**src/rtl/bp_mon_pkg.sv**
```systemverilog
// bp_mon_pkg: shared definitions for the tournament branch predictor
// protocol monitor.
//   - error flag bit positions in err / first_err.index
//   - first_err record layout {valid, index}
//   - default values for the monitor width parameters
//   - lowest_err(): index of the lowest set error bit
package bp_mon_pkg;

    localparam int ERR_PC_UNSTABLE = 0;
    localparam int ERR_LHT_LATE    = 1;
    localparam int ERR_OVERFLOW    = 2;
    localparam int ERR_UNDERFLOW   = 3;
    localparam int NUM_ERR         = 4;

    localparam int DEF_PC_W       = 10;
    localparam int DEF_HIST_W     = 10;
    localparam int DEF_STABLE_CYC = 8;
    localparam int DEF_DEPTH      = 4;
    localparam int DEF_CNT_W      = 16;

    typedef struct packed {
        logic       valid;
        logic [1:0] idx;
    } first_err_t;

    // When several errors fire in one cycle the lowest index is reported.
    function automatic logic [1:0] lowest_err(input logic [NUM_ERR-1:0] fire);
        logic [1:0] idx;
        idx = 2'd0;
        for (int i = NUM_ERR - 1; i >= 0; i--) begin
            if (fire[i]) idx = 2'(i);
        end
        return idx;
    endfunction

endpackage

```
**src/rtl/bp_mon_fifo.sv**
```systemverilog
// bp_mon_fifo: synchronous DEPTH x 1 FIFO holding outstanding predicted
// directions for the scoreboard.
// Ports:
//   clock      in   posedge clock
//   reset      in   synchronous, active-low
//   push       in   write push_data (dropped when full unless popping too)
//   push_data  in   predicted direction
//   pop        in   remove oldest entry (ignored when empty)
//   head       out  oldest entry (valid when !empty)
//   full       out  DEPTH entries held
//   empty      out  no entries held
//   occupancy  out  number of entries held
module bp_mon_fifo
    import bp_mon_pkg::*;
#(
    parameter int DEPTH = DEF_DEPTH
) (
    input  logic                   clock,
    input  logic                   reset,
    input  logic                   push,
    input  logic                   push_data,
    input  logic                   pop,
    output logic                   head,
    output logic                   full,
    output logic                   empty,
    output logic [$clog2(DEPTH):0] occupancy
);

    localparam int PTR_W = $clog2(DEPTH);
    localparam logic [PTR_W:0] FULL_CNT = (PTR_W + 1)'(DEPTH);

    logic [DEPTH-1:0] mem;
    logic [PTR_W-1:0] wr_ptr;
    logic [PTR_W-1:0] rd_ptr;
    logic [PTR_W:0]   count;
    logic             do_push;
    logic             do_pop;

    assign empty   = (count == '0);
    assign full    = (count == FULL_CNT);
    assign do_pop  = pop && !empty;
    // A pop in the same cycle frees the slot, so a full FIFO still accepts.
    assign do_push = push && (!full || do_pop);

    always_ff @(posedge clock) begin
        if (!reset) begin
            mem    <= '0;
            wr_ptr <= '0;
            rd_ptr <= '0;
            count  <= '0;
        end else begin
            if (do_push) begin
                mem[wr_ptr] <= push_data;
                wr_ptr      <= wr_ptr + 1'b1;
            end
            if (do_pop) begin
                rd_ptr <= rd_ptr + 1'b1;
            end
            case ({do_push, do_pop})
                2'b10:   count <= count + 1'b1;
                2'b01:   count <= count - 1'b1;
                default: count <= count;
            endcase
        end
    end

    assign head      = mem[rd_ptr];
    assign occupancy = count;

endmodule

```
**src/rtl/bp_protocol_monitor.sv**
```systemverilog
// bp_protocol_monitor: passive protocol monitor and scoreboard for the
// tournament branch predictor. Flags unstable fetch PCs, late LHT results and
// prediction FIFO overflow/underflow, and counts scored and mispredicted
// branches.
// Ports:
//   clock          in   posedge clock
//   reset          in   synchronous, active-low
//   clr            in   clears err, first_err and both counters
//   pc             in   fetch PC
//   lht_valid      in   LHT result qualifier
//   lht_result     in   LHT result (only its qualification is checked)
//   pred_valid     in   prediction issued
//   pred_taken     in   predicted direction
//   resolve_valid  in   in-order branch resolution
//   resolve_taken  in   actual direction
//   err            out  sticky flags {underflow, overflow, lht_late, pc_unstable}
//   first_err      out  {valid, index} of first error since reset/clr
//   pred_cnt       out  scored predictions (saturating)
//   mispred_cnt    out  mispredictions (saturating)
//   occupancy      out  outstanding predictions
module bp_protocol_monitor
    import bp_mon_pkg::*;
#(
    parameter int PC_W       = DEF_PC_W,
    parameter int HIST_W     = DEF_HIST_W,
    parameter int STABLE_CYC = DEF_STABLE_CYC,
    parameter int DEPTH      = DEF_DEPTH,
    parameter int CNT_W      = DEF_CNT_W
) (
    input  logic                   clock,
    input  logic                   reset,
    input  logic                   clr,
    input  logic [PC_W-1:0]        pc,
    input  logic                   lht_valid,
    input  logic [HIST_W-1:0]      lht_result,
    input  logic                   pred_valid,
    input  logic                   pred_taken,
    input  logic                   resolve_valid,
    input  logic                   resolve_taken,
    output logic [NUM_ERR-1:0]     err,
    output logic [2:0]             first_err,
    output logic [CNT_W-1:0]       pred_cnt,
    output logic [CNT_W-1:0]       mispred_cnt,
    output logic [$clog2(DEPTH):0] occupancy
);

    localparam int HOLD_W = $clog2(STABLE_CYC + 1);
    localparam logic [HOLD_W-1:0] HOLD_LOAD = HOLD_W'(STABLE_CYC - 1);
    localparam logic [CNT_W-1:0]  CNT_MAX   = '1;

    logic [PC_W-1:0]    pc_prev;
    logic               pc_prev_valid;
    logic [HOLD_W-1:0]  hold_cnt;
    logic               chg_d;
    logic               pc_change;
    logic [NUM_ERR-1:0] fire;
    logic [NUM_ERR-1:0] err_q;
    first_err_t         first_q;
    logic [CNT_W-1:0]   pred_cnt_q;
    logic [CNT_W-1:0]   mispred_cnt_q;

    logic fifo_head;
    logic fifo_full;
    logic fifo_empty;
    logic fifo_push;
    logic fifo_pop;
    logic bypass;
    logic score_valid;
    logic score_pred;

    // Only the qualifier is checked; the history value itself is not.
    logic unused_lht;
    assign unused_lht = ^lht_result;

    assign pc_change = pc_prev_valid && (pc != pc_prev);

    // Push and pop into an empty FIFO: score the incoming prediction directly.
    assign bypass      = fifo_empty && pred_valid && resolve_valid;
    assign fifo_push   = pred_valid && !bypass;
    assign fifo_pop    = resolve_valid && !fifo_empty;
    assign score_valid = resolve_valid && (pred_valid || !fifo_empty);
    assign score_pred  = fifo_empty ? pred_taken : fifo_head;

    always_comb begin
        fire                  = '0;
        fire[ERR_PC_UNSTABLE] = pc_change && (hold_cnt != '0);
        fire[ERR_LHT_LATE]    = chg_d && !lht_valid;
        fire[ERR_OVERFLOW]    = pred_valid && !resolve_valid && fifo_full;
        fire[ERR_UNDERFLOW]   = resolve_valid && !pred_valid && fifo_empty;
    end

    always_ff @(posedge clock) begin
        if (!reset) begin
            pc_prev       <= '0;
            pc_prev_valid <= 1'b0;
            hold_cnt      <= '0;
            chg_d         <= 1'b0;
            err_q         <= '0;
            first_q       <= '0;
            pred_cnt_q    <= '0;
            mispred_cnt_q <= '0;
        end else begin
            pc_prev       <= pc;
            pc_prev_valid <= 1'b1;
            chg_d         <= pc_change;

            // Any change restarts the hold window, whether or not it was legal.
            if (pc_change) begin
                hold_cnt <= HOLD_LOAD;
            end else if (hold_cnt != '0) begin
                hold_cnt <= hold_cnt - 1'b1;
            end

            // A new error in the clearing cycle survives the clear.
            err_q <= (clr ? '0 : err_q) | fire;
            if ((fire != '0) && (clr || !first_q.valid)) begin
                first_q <= '{valid: 1'b1, idx: lowest_err(fire)};
            end else if (clr) begin
                first_q <= '0;
            end

            if (clr) begin
                pred_cnt_q    <= '0;
                mispred_cnt_q <= '0;
            end else if (score_valid) begin
                if (pred_cnt_q != CNT_MAX) begin
                    pred_cnt_q <= pred_cnt_q + 1'b1;
                end
                if ((score_pred != resolve_taken) && (mispred_cnt_q != CNT_MAX)) begin
                    mispred_cnt_q <= mispred_cnt_q + 1'b1;
                end
            end
        end
    end

    bp_mon_fifo #(
        .DEPTH (DEPTH)
    ) u_fifo (
        .clock     (clock),
        .reset     (reset),
        .push      (fifo_push),
        .push_data (pred_taken),
        .pop       (fifo_pop),
        .head      (fifo_head),
        .full      (fifo_full),
        .empty     (fifo_empty),
        .occupancy (occupancy)
    );

    assign err         = err_q;
    assign first_err   = first_q;
    assign pred_cnt    = pred_cnt_q;
    assign mispred_cnt = mispred_cnt_q;

endmodule
```
**config.mk**
```make
export PLATFORM = ihp-sg13g2
export DESIGN_NAME = bp_protocol_monitor
export DESIGN_NICKNAME = d
export VERILOG_FILES = /design/src/rtl/bp_mon_pkg.sv /design/src/rtl/bp_mon_fifo.sv /design/src/rtl/bp_protocol_monitor.sv
export SDC_FILE = /design/constraint.sdc
export NUM_CORES = 1
export LEC_CHECK = 0
export BUFFER_PORTS_ARGS = -buffer_cell sg13g2_buf_2
export CORE_ASPECT_RATIO = 2
export CORE_MARGIN = 20
export CORE_UTILIZATION = 50
export CTS_CLUSTER_SIZE = 6
export DETAILED_ROUTE_END_ITERATION = 8
export PLACE_DENSITY_LB_ADDON = 0.15
export SYNTH_ARGS = -nofsm -noshare
export SYNTH_HDL_FRONTEND = slang
export SYNTH_SLANG_ARGS = --single-unit
```
**constraint.sdc**
```tcl
create_clock -name clock -period 1.2 [get_ports clock]
set_clock_uncertainty 0.15 [all_clocks]
set_input_delay 0.12 -clock clock [delete_from_list [all_inputs] [get_ports clock]]
set_output_delay 0.12 -clock clock [all_outputs]
set_load 0.05 [all_outputs]
```
**ihp-sg13g2_excerpts/config.mk**
```make
# Some lines of ihp-sg13g2/config.mk
# The design's config.mk overrides what is set with ?=.
export DONT_USE_CELLS += \
sg13g2_lgcp_1 \
sg13g2_sighold \
sg13g2_slgcp_1 \
sg13g2_dfrbp_2
export MIN_ROUTING_LAYER    ?= Metal2
export MAX_ROUTING_LAYER    ?= Metal5
```
**ihp-sg13g2_excerpts/tech.lef**
```lef
# Some lines of ihp-sg13g2/lef/sg13g2_tech.lef
LAYER Metal1
  TYPE ROUTING ;
  DIRECTION HORIZONTAL ;
  PITCH 0.42 ;
  WIDTH 0.16 ;
END Metal1
LAYER Metal2
  TYPE ROUTING ;
  DIRECTION VERTICAL ;
  PITCH 0.48 ;
  WIDTH 0.20 ;
END Metal2
LAYER Metal3
  TYPE ROUTING ;
  DIRECTION HORIZONTAL ;
  PITCH 0.42 ;
  WIDTH 0.20 ;
END Metal3
LAYER Metal4
  TYPE ROUTING ;
  DIRECTION VERTICAL ;
  PITCH 0.48 ;
  WIDTH 0.20 ;
END Metal4
LAYER Metal5
  TYPE ROUTING ;
  DIRECTION HORIZONTAL ;
  PITCH 0.42 ;
  WIDTH 0.20 ;
END Metal5
# Some lines of ihp-sg13g2/lef/sg13g2_stdcell.lef
SITE CoreSite
  CLASS CORE ;
  SIZE 0.48 BY 3.78 ;
END CoreSite
```
**ihp-sg13g2_excerpts/setRC.tcl**
```tcl
# Some lines of ihp-sg13g2/setRC.tcl
# kohm/um and pF/um, for estimates until the routed wires are extracted.
set_layer_rc -layer Metal2 -resistance 2.53519E-03 -capacitance 1.69121E-04
set_layer_rc -layer Metal3 -resistance 1.54329E-03 -capacitance 1.82832E-04
set_layer_rc -layer Metal4 -resistance 6.31424E-04 -capacitance 1.66454E-04
set_layer_rc -layer Metal5 -resistance 6.84051E-04 -capacitance 8.57431E-05
set_wire_rc -signal -resistance 2.07259E-03 -capacitance 1.73072E-04
set_wire_rc -clock -resistance 2.48603E-03 -capacitance 1.44812E-04
```
**ihp-sg13g2_excerpts/cells.lib**
```liberty
/* Parts of the Liberty data used for synthesis and timing (excerpt, values as in the source).
   Cells: for some kinds of gate, the type with the most total area after synthesis of run 1. It
   also covers part of the worst setup path after layout of run 1. Delay tables are given for some
   arcs of that path, cut to the rows and columns near its slews and loads. Of an arc's conditions,
   only those that set its delay on the path are kept. Everything else is left out. */
/* ihp-sg13g2/lib/sg13g2_stdcell_typ_1p20V_25C.lib */
library (sg13g2_stdcell_typ_1p20V_25C) {
  delay_model : table_lookup;
  capacitive_load_unit (1,pf);
  leakage_power_unit : "1pW";
  time_unit : "1ns";
  voltage_unit : "1V";
  nom_temperature : 25;
  nom_voltage : 1.2;
  operating_conditions (sg13g2_stdcell_typ_1p20V_25C) {
    process : 1;
    temperature : 25;
    voltage : 1.2;
  }
  lu_table_template (TIMING_DELAY_7x7ds1) {
    variable_1 : input_net_transition;
    variable_2 : total_output_net_capacitance;
  }
  cell (sg13g2_and2_1) {
    area : 9.072;
    cell_leakage_power : 137.61;
    pin (X) {
      direction : "output";
      function : "(A*B)";
    }
    pin (A) {
      direction : "input";
      capacitance : 0.00254256;
    }
    pin (B) {
      direction : "input";
      capacitance : 0.00253612;
    }
  }
  cell (sg13g2_buf_2) {
    area : 9.072;
    pin (X) {
      direction : "output";
      function : "A";
      timing () {
        related_pin : "A";
        timing_sense : positive_unate;
        timing_type : combinational;
        cell_rise (TIMING_DELAY_7x7ds1) {
          index_1 ("0.0186, 0.0966");
          index_2 ("0.001, 0.0468");
          values ( \
            "0.0560683, 0.126202", \
            "0.0935084, 0.164723" \
          );
        }
      }
    }
    pin (A) {
      direction : "input";
      capacitance : 0.00261926;
    }
  }
  cell (sg13g2_dfrbpq_1) {
    area : 48.9888;
    cell_leakage_power : 510.516;
    pin (Q) {
      direction : "output";
      function : "IQ";
    }
    pin (CLK) {
      direction : "input";
      capacitance : 0.00276968;
    }
    pin (D) {
      direction : "input";
      capacitance : 0.00141962;
    }
    pin (RESET_B) {
      direction : "input";
      capacitance : 0.00508666;
    }
    ff (IQ,IQN) {
      clear : "RESET_B'";
      clocked_on : "CLK";
      next_state : "D";
    }
  }
  cell (sg13g2_dfrbpq_2) {
    area : 50.8032;
    pin (Q) {
      direction : "output";
      function : "IQ";
      timing () {
        related_pin : "CLK";
        timing_sense : non_unate;
        timing_type : rising_edge;
        cell_rise (TIMING_DELAY_7x7ds1) {
          index_1 ("0.0186, 0.0966, 0.174");
          index_2 ("0.001, 0.0468");
          values ( \
            "0.167479, 0.239245", \
            "0.205028, 0.276785", \
            "0.230715, 0.302456" \
          );
        }
      }
    }
    pin (CLK) {
      direction : "input";
      capacitance : 0.00277906;
    }
    pin (D) {
      direction : "input";
      capacitance : 0.00142328;
    }
    pin (RESET_B) {
      direction : "input";
      capacitance : 0.00513072;
    }
    ff (IQ,IQN) {
      clear : "RESET_B'";
      clocked_on : "CLK";
      next_state : "D";
    }
  }
  cell (sg13g2_mux2_1) {
    area : 18.144;
    cell_leakage_power : 246.339;
    pin (X) {
      direction : "output";
      function : "(!S*A0)+(S*A1)";
      timing () {
        related_pin : "S";
        timing_sense : negative_unate;
        timing_type : combinational;
        when : "(A0 * !A1)";
        cell_rise (TIMING_DELAY_7x7ds1) {
          index_1 ("0.0186, 0.0966, 0.174");
          index_2 ("0.001, 0.0234");
          values ( \
            "0.115562, 0.184804", \
            "0.148863, 0.218209", \
            "0.169573, 0.238893" \
          );
        }
      }
    }
    pin (A0) {
      direction : "input";
      capacitance : 0.00278055;
    }
    pin (A1) {
      direction : "input";
      capacitance : 0.00288461;
    }
    pin (S) {
      direction : "input";
      capacitance : 0.00505031;
    }
  }
  cell (sg13g2_nand4_1) {
    area : 10.8864;
    cell_leakage_power : 91.5718;
    pin (Y) {
      direction : "output";
      function : "!(A*B*C*D)";
      timing () {
        related_pin : "A";
        timing_sense : negative_unate;
        timing_type : combinational;
        cell_fall (TIMING_DELAY_7x7ds1) {
          index_1 ("0.0186, 0.0966");
          index_2 ("0.001, 0.0234");
          values ( \
            "0.0571422, 0.23621", \
            "0.0832838, 0.269501" \
          );
        }
      }
    }
    pin (A) {
      direction : "input";
      capacitance : 0.00287103;
    }
    pin (B) {
      direction : "input";
      capacitance : 0.00301034;
    }
    pin (C) {
      direction : "input";
      capacitance : 0.00302907;
    }
    pin (D) {
      direction : "input";
      capacitance : 0.00299934;
    }
  }
  cell (sg13g2_nor2_1) {
    area : 7.2576;
    cell_leakage_power : 82.9235;
    pin (Y) {
      direction : "output";
      function : "!(A+B)";
    }
    pin (A) {
      direction : "input";
      capacitance : 0.00304068;
    }
    pin (B) {
      direction : "input";
      capacitance : 0.00291906;
    }
  }
}
```
## The excerpt's cells in the synthesized netlist of run 1

Cells by type:

| cell type | number | total area (um2) |
|---|---|---|
| dfrbpq_1 | 66 | 3233.3 |
| mux2_1 | 18 | 326.6 |
| nor2_1 | 39 | 283.0 |
| and2_1 | 31 | 281.2 |
| nand4_1 | 19 | 206.8 |
| buf_2 | 3 | 27.2 |
| types not in the excerpt (27) | 190 | 2028.5 |
| all cells | 366 | 6386.7 |

## Slew, load and delay along the final worst setup path of run 1

With extracted wires. A load is pins plus wire; the timer also models wire resistance, so a delay can differ from the table's value at that load.

- Kind: reg2reg
- Clock arrival at the launching flip-flop: 0.2905 ns

Arc by arc:

| cell type | arc | transitions | input wire delay (ns) | input slew (ns) | fanout | load (pF) | arc delay (ns) |
|---|---|---|---|---|---|---|---|
| dfrbpq_2 | CLK -> Q | rise -> rise | 0.0000 | 0.0273 | 2 | 0.0138 | 0.1916 |
| mux4_1 | S0 -> X | rise -> fall | 0.0001 | 0.0413 | 3 | 0.0118 | 0.2454 |
| or4_1 | D -> X | fall -> fall | 0.0002 | 0.0645 | 1 | 0.0036 | 0.1660 |
| nand4_1 | A -> Y | fall -> rise | 0.0000 | 0.0433 | 3 | 0.0138 | 0.0748 |
| buf_2 | A -> X | rise -> rise | 0.0002 | 0.0876 | 7 | 0.0290 | 0.1323 |
| nand4_1 | A -> Y | rise -> fall | 0.0006 | 0.0696 | 1 | 0.0066 | 0.1199 |
| mux2_1 | S -> X | fall -> rise | 0.0001 | 0.1108 | 1 | 0.0036 | 0.1606 |

- Data arrival time: 1.3822 ns
- Data required time: 1.2243 ns
- Slack: -0.1579 ns

==> results.md, run 1 <==
* Synth area leaders: dfrbpq_1 51%, mux2_1 5.1%, nor2_1 4.4%
* Metal4 wire len at 446 µm
* Synth cell count leaders: 66 x dfrbpq_1, 39 x nor2_1, 31 x and2_1
* Vias in the first global route at 3,182
* RSZ-0062 raised after global routing: true
* Critical path startpoint: u_fifo.rd_ptr[0]
* Die Area at 0.0240 mm²
* Die height at 200 µm
* Final hold viol count at 0
* Post-synth top area share at 50.6%
* Synthesis-to-layout area growth at 48.0%
* Worst-path maximum fanout at 7
* Routed length on Metal2 at 8.64 mm
* Worst Tran Pin Value at 0.249 ns
* DP HPWL at 10.2 mm
* Final net count at 648
* Critical path startpoint category: flop
* Clock net sink count at 66
* Reg2reg path depth at 6
* Drt first-iter violations at 225
* FF-to-FF Start: u_fifo.rd_ptr[0]
* Max_slew headroom at 90.1%
* Top Metal Used: Metal4
* Core area at 0.0123 mm²
* DP Worst Slack at -0.190 ns
* Tap cells at 0
* Final Max Tran Viols at 0
* Layout Cells excl Fill at 632
* Synth unique cells at 33
* Count leader, synth: dfrbpq_1
* Metal3 wire length at 4.47 mm
* GP Congestion at 0.497
* First-pass GRT wire length at 20.6 mm
* DRT Wirelength at 13.6 mm
* Crit share post-route at 113%
* Failing checks: max-fanout violations, negative setup slack
* Pleak at 252 nW
* Data required, critical path at 1.22 ns
* CTS tree: done
* Top cell type by total area after synthesis: dfrbpq_1
* Wire per inst at 21.4 µm
* Die W at 120 µm
* Post-synth top flop: dfrbpq_1
* Syn Area/Cell at 17.4 µm²
* Starting Density at 51.7%
* Buffer levels on the longest clock path at 2
* CTS Buf Count at 17
* Setup ws final at -0.158 ns
* Post-Place Cells at 573
* Fin Hold WS at 0.0165 ns
* Post-Syn Area at 0.00639 mm²
* Worst-Skew Late Latency at 0.29 ns
* N_diodes at 0
* Max-fanout violation count at 1
* Total GRT Usage at 7.93%
* Setup CP Type: reg -> reg
* Gate Count Post-Synth at 366
* Hold WC Path Type: in -> reg
* Number of remaining DRC errors at 0
* Largest net degree at the start of global routing at 17
* Outcome: finished, violations left
* Std cell rows at 41
* Grt ovf at 0
* IO Pins at 70
* WP data arrival at 1.38 ns
* Crit path capture type: flop
* Final ANT Viol Nets at 0
* MaxCap Viol Count at 0
* Yosys warns at 1
* Yosys reg bits at 66
* Vias/cell at 5.23
* Final setup violation count at 40
* R2R setup slack at -0.16 ns
* R2R Path End: mispred_cnt[8]
* I/O Buffers at 59
* Share of the yosys chip area belonging to registers at 50.6%
* Final-layout fill cell count at 536
* Clock root buffer: buf_8
* Peak VDD IR at 0.0187 V
* Initial antenna violation count at 0
* Min cycle time layout at 1.36 ns
* Peak Freq at 736 MHz
* Share of layout cells above drive strength 1 at 25.8%
* Worst Setup EP: mispred_cnt[8]
* CTS H-tree depth at 4
* Power per Cell Area at 668 mW/mm²
* Vias post-DR at 3,303
* Clock slew at reported path FFs at 0.03 ns
* DRT Pass-1 Iters at 4
## per-layer routing
| metal | vias to the layer above | global-route usage [%] |
|---|---|---|
| Metal1 | 1784 | - |
| Metal5 | - | 0 |
| Metal2 | 1441 | 24.2 |
| Metal3 | 78 | 9.34 |
| Metal4 | 0 | 0.0995 |
## metrics by stage
stage / power (mW) / TNS [ns] / cell area (µm²) / util [%]
after floorplan: 3.32 / -4.04 / 7000 / -
after global placement: 3.43 / -3.11 / 8050 / 65.1
after detailed placement: 3.44 / -4.46 / 8050 / 65.1
after CTS: 6.33 / -2.67 / 9280 / 75.1
after global routing: 6.49 / -6.45 / 9450 / 76.6
final: 6.31 / -3.57 / 9450 / 76.6
## critical path, stage by stage (launching register included)
cell and delay [ns]:
dfrbpq_2 0.19, mux4_1 0.25, or4_1 0.17, nand4_1 0.07, buf_2 0.13, nand4_1 0.12
mux2_1 0.16
## cells by family (layout without fill, tap and decap cells)
family / count (synthesis) / in the layout / share of synthesized area (%)
simple gates: 184 / 184 / 27.0
flops: 66 / 66 / 50.6
compound gates: 42 / 42 / 6.42
buf+inv: 30 / 231 / 4.63
xor+xnor: 24 / 24 / 5.45
mux: 19 / 19 / 5.71
other cells: 1 / 66 / 0.114
## layout by cell type, fill, tap and decap left out, types with 2 or more instances in the layout
cell type / n
a21o_1: 2
a21oi_1: 14
a21oi_2: 8
a221oi_1: 4
and2_1: 31
and3_1: 2
and4_1: 8
buf_1: 90
buf_16: 16
buf_2: 74
buf_8: 9
dfrbpq_1: 33
dfrbpq_2: 33
dlygate4sd3_1: 13
inv_1: 28
mux2_1: 18
nand2_1: 13
nand2_2: 4
nand2b_1: 12
nand3_1: 17
nand3b_1: 2
nand4_1: 19
nor2_1: 39
nor2b_1: 7
nor3_2: 9
nor4_1: 2
nor4_2: 8
o21ai_1: 14
or2_1: 3
or3_1: 4
or4_1: 2
tiehi: 66
xnor2_1: 12
xor2_1: 12
## sequential cells by signal (all words and copies together), names as in the netlist
signal and cells:
u_fifo.rd_ptr 2, u_fifo.wr_ptr 2, mispred_cnt 16, u_fifo.mem 4, pred_cnt 16, pc_prev 10
pc_prev_valid 1, hold_cnt 4, u_fifo.occupancy 3, first_err 3, err 4, chg_d 1
## area by class of cell
type	instances	area, µm²	area share [%]
Multi-Input combinational cell	269	3040	32.1
Inverter	14	76.2	0.806
Sequential cell	66	3290	34.8
Clock inverter	14	76.2	0.806
Clock buffer	17	749	7.93
Tie cell	66	479	5.07
Timing Repair Buffer	186	1740	18.4
## worst min path at each step
stage                          endpoint      start  cells after the start
final                            err[1]  lht_valid                      4
after global routing             err[1]  lht_valid                      4
after CTS                        err[1]  lht_valid                      4
after detailed placement         err[0]     err[0]                      2
after global placement           err[0]     err[0]                      2
after floorplan           pc_prev_valid      reset                      0
## repair_timing
action,CTS,global route
hold buffers,13,0
resized for setup,20,24
setup buffers,11,8
hold endpoints to repair,20,0
setup endpoints to repair,46,48
pin swaps,22,24
## power by group
| group | internal (mW) | switching (mW) |
|---|---|---|
| Combinational | 0.183 | 0.227 |
| Sequential | 3.05 | 0.0255 |
| Clock | 2.03 | 0.799 |
Power figures use the tool's default switching activity.
==> inputs of run 2 (changes only) <==
--- a/config.mk
+++ b/config.mk
@@ -6,12 +6,12 @@
 export NUM_CORES = 1
 export LEC_CHECK = 0
 export BUFFER_PORTS_ARGS = -buffer_cell sg13g2_buf_2
-export CORE_ASPECT_RATIO = 2
+export CORE_ASPECT_RATIO = 1.4
 export CORE_MARGIN = 20
-export CORE_UTILIZATION = 50
+export CORE_UTILIZATION = 48
 export CTS_CLUSTER_SIZE = 6
 export DETAILED_ROUTE_END_ITERATION = 8
-export PLACE_DENSITY_LB_ADDON = 0.15
+export PLACE_DENSITY = 0.74
 export SYNTH_ARGS = -nofsm -noshare
 export SYNTH_HDL_FRONTEND = slang
 export SYNTH_SLANG_ARGS = --single-unit
==> results.md, run 2 (synthesis gave the netlist of run 1 again) <==
* Grt Metal4 use at 0% (-0.10 points)
* Failing checks: max-fanout violations, negative setup slack
* Critical path's slowest cell: mux4_1
* WP data arrival at 1.42 ns (+0.04 ns)
* Post-layout util at 72.0% (-4.6 points)
* MaxCap Viol Count at 0 (unchanged)
* Setup CP Type: reg -> reg
* Most common cell on crit path: buf_8
* DRT Pass-1 Iters at 4 (unchanged)
* CP Cell Sequence: mux4_1, or4_1, nand4_1, buf_8, buf_8, nand3_1, mux2_1
* Worst Tran Pin Value at 0.298 ns (+0.0487 ns)
* Peak VDD IR at 0.00885 V (-53%)
* Tap cells at 0 (unchanged)
* Worst-Skew Late Latency at 0.33 ns (+0.04 ns)
* IO Pins at 70 (unchanged)
* Starting Density at 49.8% (-1.9 points)
* Final net count at 651 (+0.46%)
* Total negative slack at -3.46 ns (+0.106 ns)
* Buffer levels on the longest clock path at 2 (unchanged)
* Final hold viol count at 0 (unchanged)
* Layout Cells excl Fill at 636 (+0.63%)
* Post-Place Cells at 576 (+0.52%)
* GP Congestion at 0.513 (+3.2%)
* Clock root buffer: buf_4
* Die height at 176 µm (-12%)
* Data required, critical path at 1.26 ns (+0.04 ns)
* CTS H-tree depth at 4 (unchanged)
* Final Max Tran Viols at 0 (unchanged)
* Most frequent cells in the layout: 86 x buf_1, 68 x buf_2, 66 x tiehi
* Final setup violation count at 44 (+10%)
* DRT Wirelength at 13.3 mm (-2.2%)
* N_diodes at 0 (unchanged)
* Total GRT Usage at 7.66% (-0.28 points)
* Initial antenna violation count at 0 (unchanged)
* Pleak at 286 nW (+14%)
* Drt first-iter violations at 208 (-7.6%)
* Critical Path Max Stage Delay at 0.25 ns (about the same)
* Setup ws final at -0.156 ns (+0.00213 ns)
* Min cycle time layout at 1.36 ns (-0.00213 ns)
* Peak Freq at 738 MHz (+0.16%)
* Vias in the first global route at 3,315 (+4.2%)
* Hold WC Path Type: in -> reg
* Share of layout cells above drive strength 1 at 25.8% (about the same)
* Core area at 0.0128 mm² (+3.9%)
* Largest net degree at the start of global routing at 17 (unchanged)
* Grt ovf at 0 (unchanged)
* First-pass GRT wire length at 20.9 mm (+1.3%)
* GR Metal3 Demand/Resource at 10.1% (+0.72 points)
* Outcome: finished, violations left
* DP HPWL at 9.58 mm (-5.7%)
* Clock net sink count at 66 (unchanged)
* Number of remaining DRC errors at 0 (unchanged)
* Max-fanout violation count at 1 (unchanged)
* Busiest grt layer: Metal2
* Metal2 GRT Util at 22.3% (-1.9 points)
* Critical path startpoint category: flop
* I/O Buffers at 59 (unchanged)
* Final ANT Viol Nets at 0 (unchanged)
* Die Area at 0.0243 mm² (+1.3%)
* Clock slew at reported path FFs at 0.03 ns (about the same)
* Vias post-DR at 3,328 (+0.76%)
* Crit share post-route at 113% (-0.18 points)
* Vias/cell at 5.23 (+0.12%)
* Synthesis-to-layout area growth at 44.6%
* Power per Cell Area at 566 mW/mm² (-15%)
* Std cell rows at 35 (-15%)
* Die W at 137 µm (+15%)
* Wire per inst at 20.8 µm (-2.9%)
* Max_slew headroom at 88.1% (-1.9 points)
* Commonest non-fill, non-tap cell in the layout: buf_1
* Crit path capture type: flop
* Worst-path maximum fanout at 7 (unchanged)
* CTS Buf Count at 17 (unchanged)
* RSZ-0062 raised after global routing: true
* CTS tree: done
## run 2: changes by cell type in the layout (fill, tap and decap cells not counted)
cell | previous run | this run
dlygate4sd3_1 | 13 | 17
buf_2 | 74 | 68
nor3_2 | 9 | 7
dfrbpq_1 | 33 | 34
buf_1 | 90 | 86
buf_4 | 1 | 9
buf_8 | 9 | 27
buf_16 | 16 | 0
dfrbpq_2 | 33 | 32
nor3_1 | 1 | 3
## run 2: layout make-up
| cell class | instances | area (µm²) |
|---|---|---|
| multi-input cells | 269 | 3020 |
| flip-flops and latches | 66 | 3290 |
| clock buffers | 18 | 399 |
| repair buffers | 189 | 1890 |
| inverters | 14 | 76.2 |
| clock inverters | 14 | 76.2 |
| fillers | 600 | 3590 |
| tie cells | 66 | 479 |
## run 2: worst paths after layout
path / startpoint / endpoint / slack [ns] / cells after the start
max reg2reg: u_fifo.rd_ptr[0] / mispred_cnt[1] / -0.16 / 7
min: pred_valid / u_fifo.occupancy[1] / 0.09 / 6
min reg2reg: err[0] / err[0] / 0.13 / 2
max: u_fifo.rd_ptr[0] / mispred_cnt[1] / -0.16 / 7
## run 2: worst max-delay path: cells and delay by family, from the launching register on
| kind | cells | cell delay [ns] |
|---|---|---|
| mux | 2 | 0.40 |
| buf+inv | 2 | 0.17 |
| flops | 1 | 0.20 |
| simple gates | 3 | 0.31 |
## run 2: per-stage QoR
step	hold slack (ns)	cell area [µm²]	setup slack (ns)	power, mW
final	0.0854	9230	-0.156	5.22
after floorplan	0.00223	7000	-0.218	3.32
after global routing	0.0765	9230	-0.267	5.40
after CTS	0.0556	9040	-0.155	5.22
after detailed placement	0.131	8110	-0.220	3.45
after global placement	0.129	8110	-0.165	3.44
## run 2: where the power goes
part,switching [mW],internal (mW)
registers,0.0262,3.05
clock network,0.663,1.05
logic,0.229,0.209
## run 2: routing by layer
| layer | wire length, µm | up-vias |
|---|---|---|
| Metal1 | - | 1795 |
| Metal2 | 7930 | 1454 |
| Metal3 | 4840 | 79 |
| Metal4 | 483 | 0 |
| Metal5 | 0 | - |
## run 2: what timing repair did
action | CTS | global route
resized for setup | 19 | 26
setup buffers | 7 | 4
hold endpoints to repair | 23 | 0
pin swaps | 20 | 17
hold buffers | 17 | 0
cloned | 0 | 0
setup endpoints to repair | 46 | 48
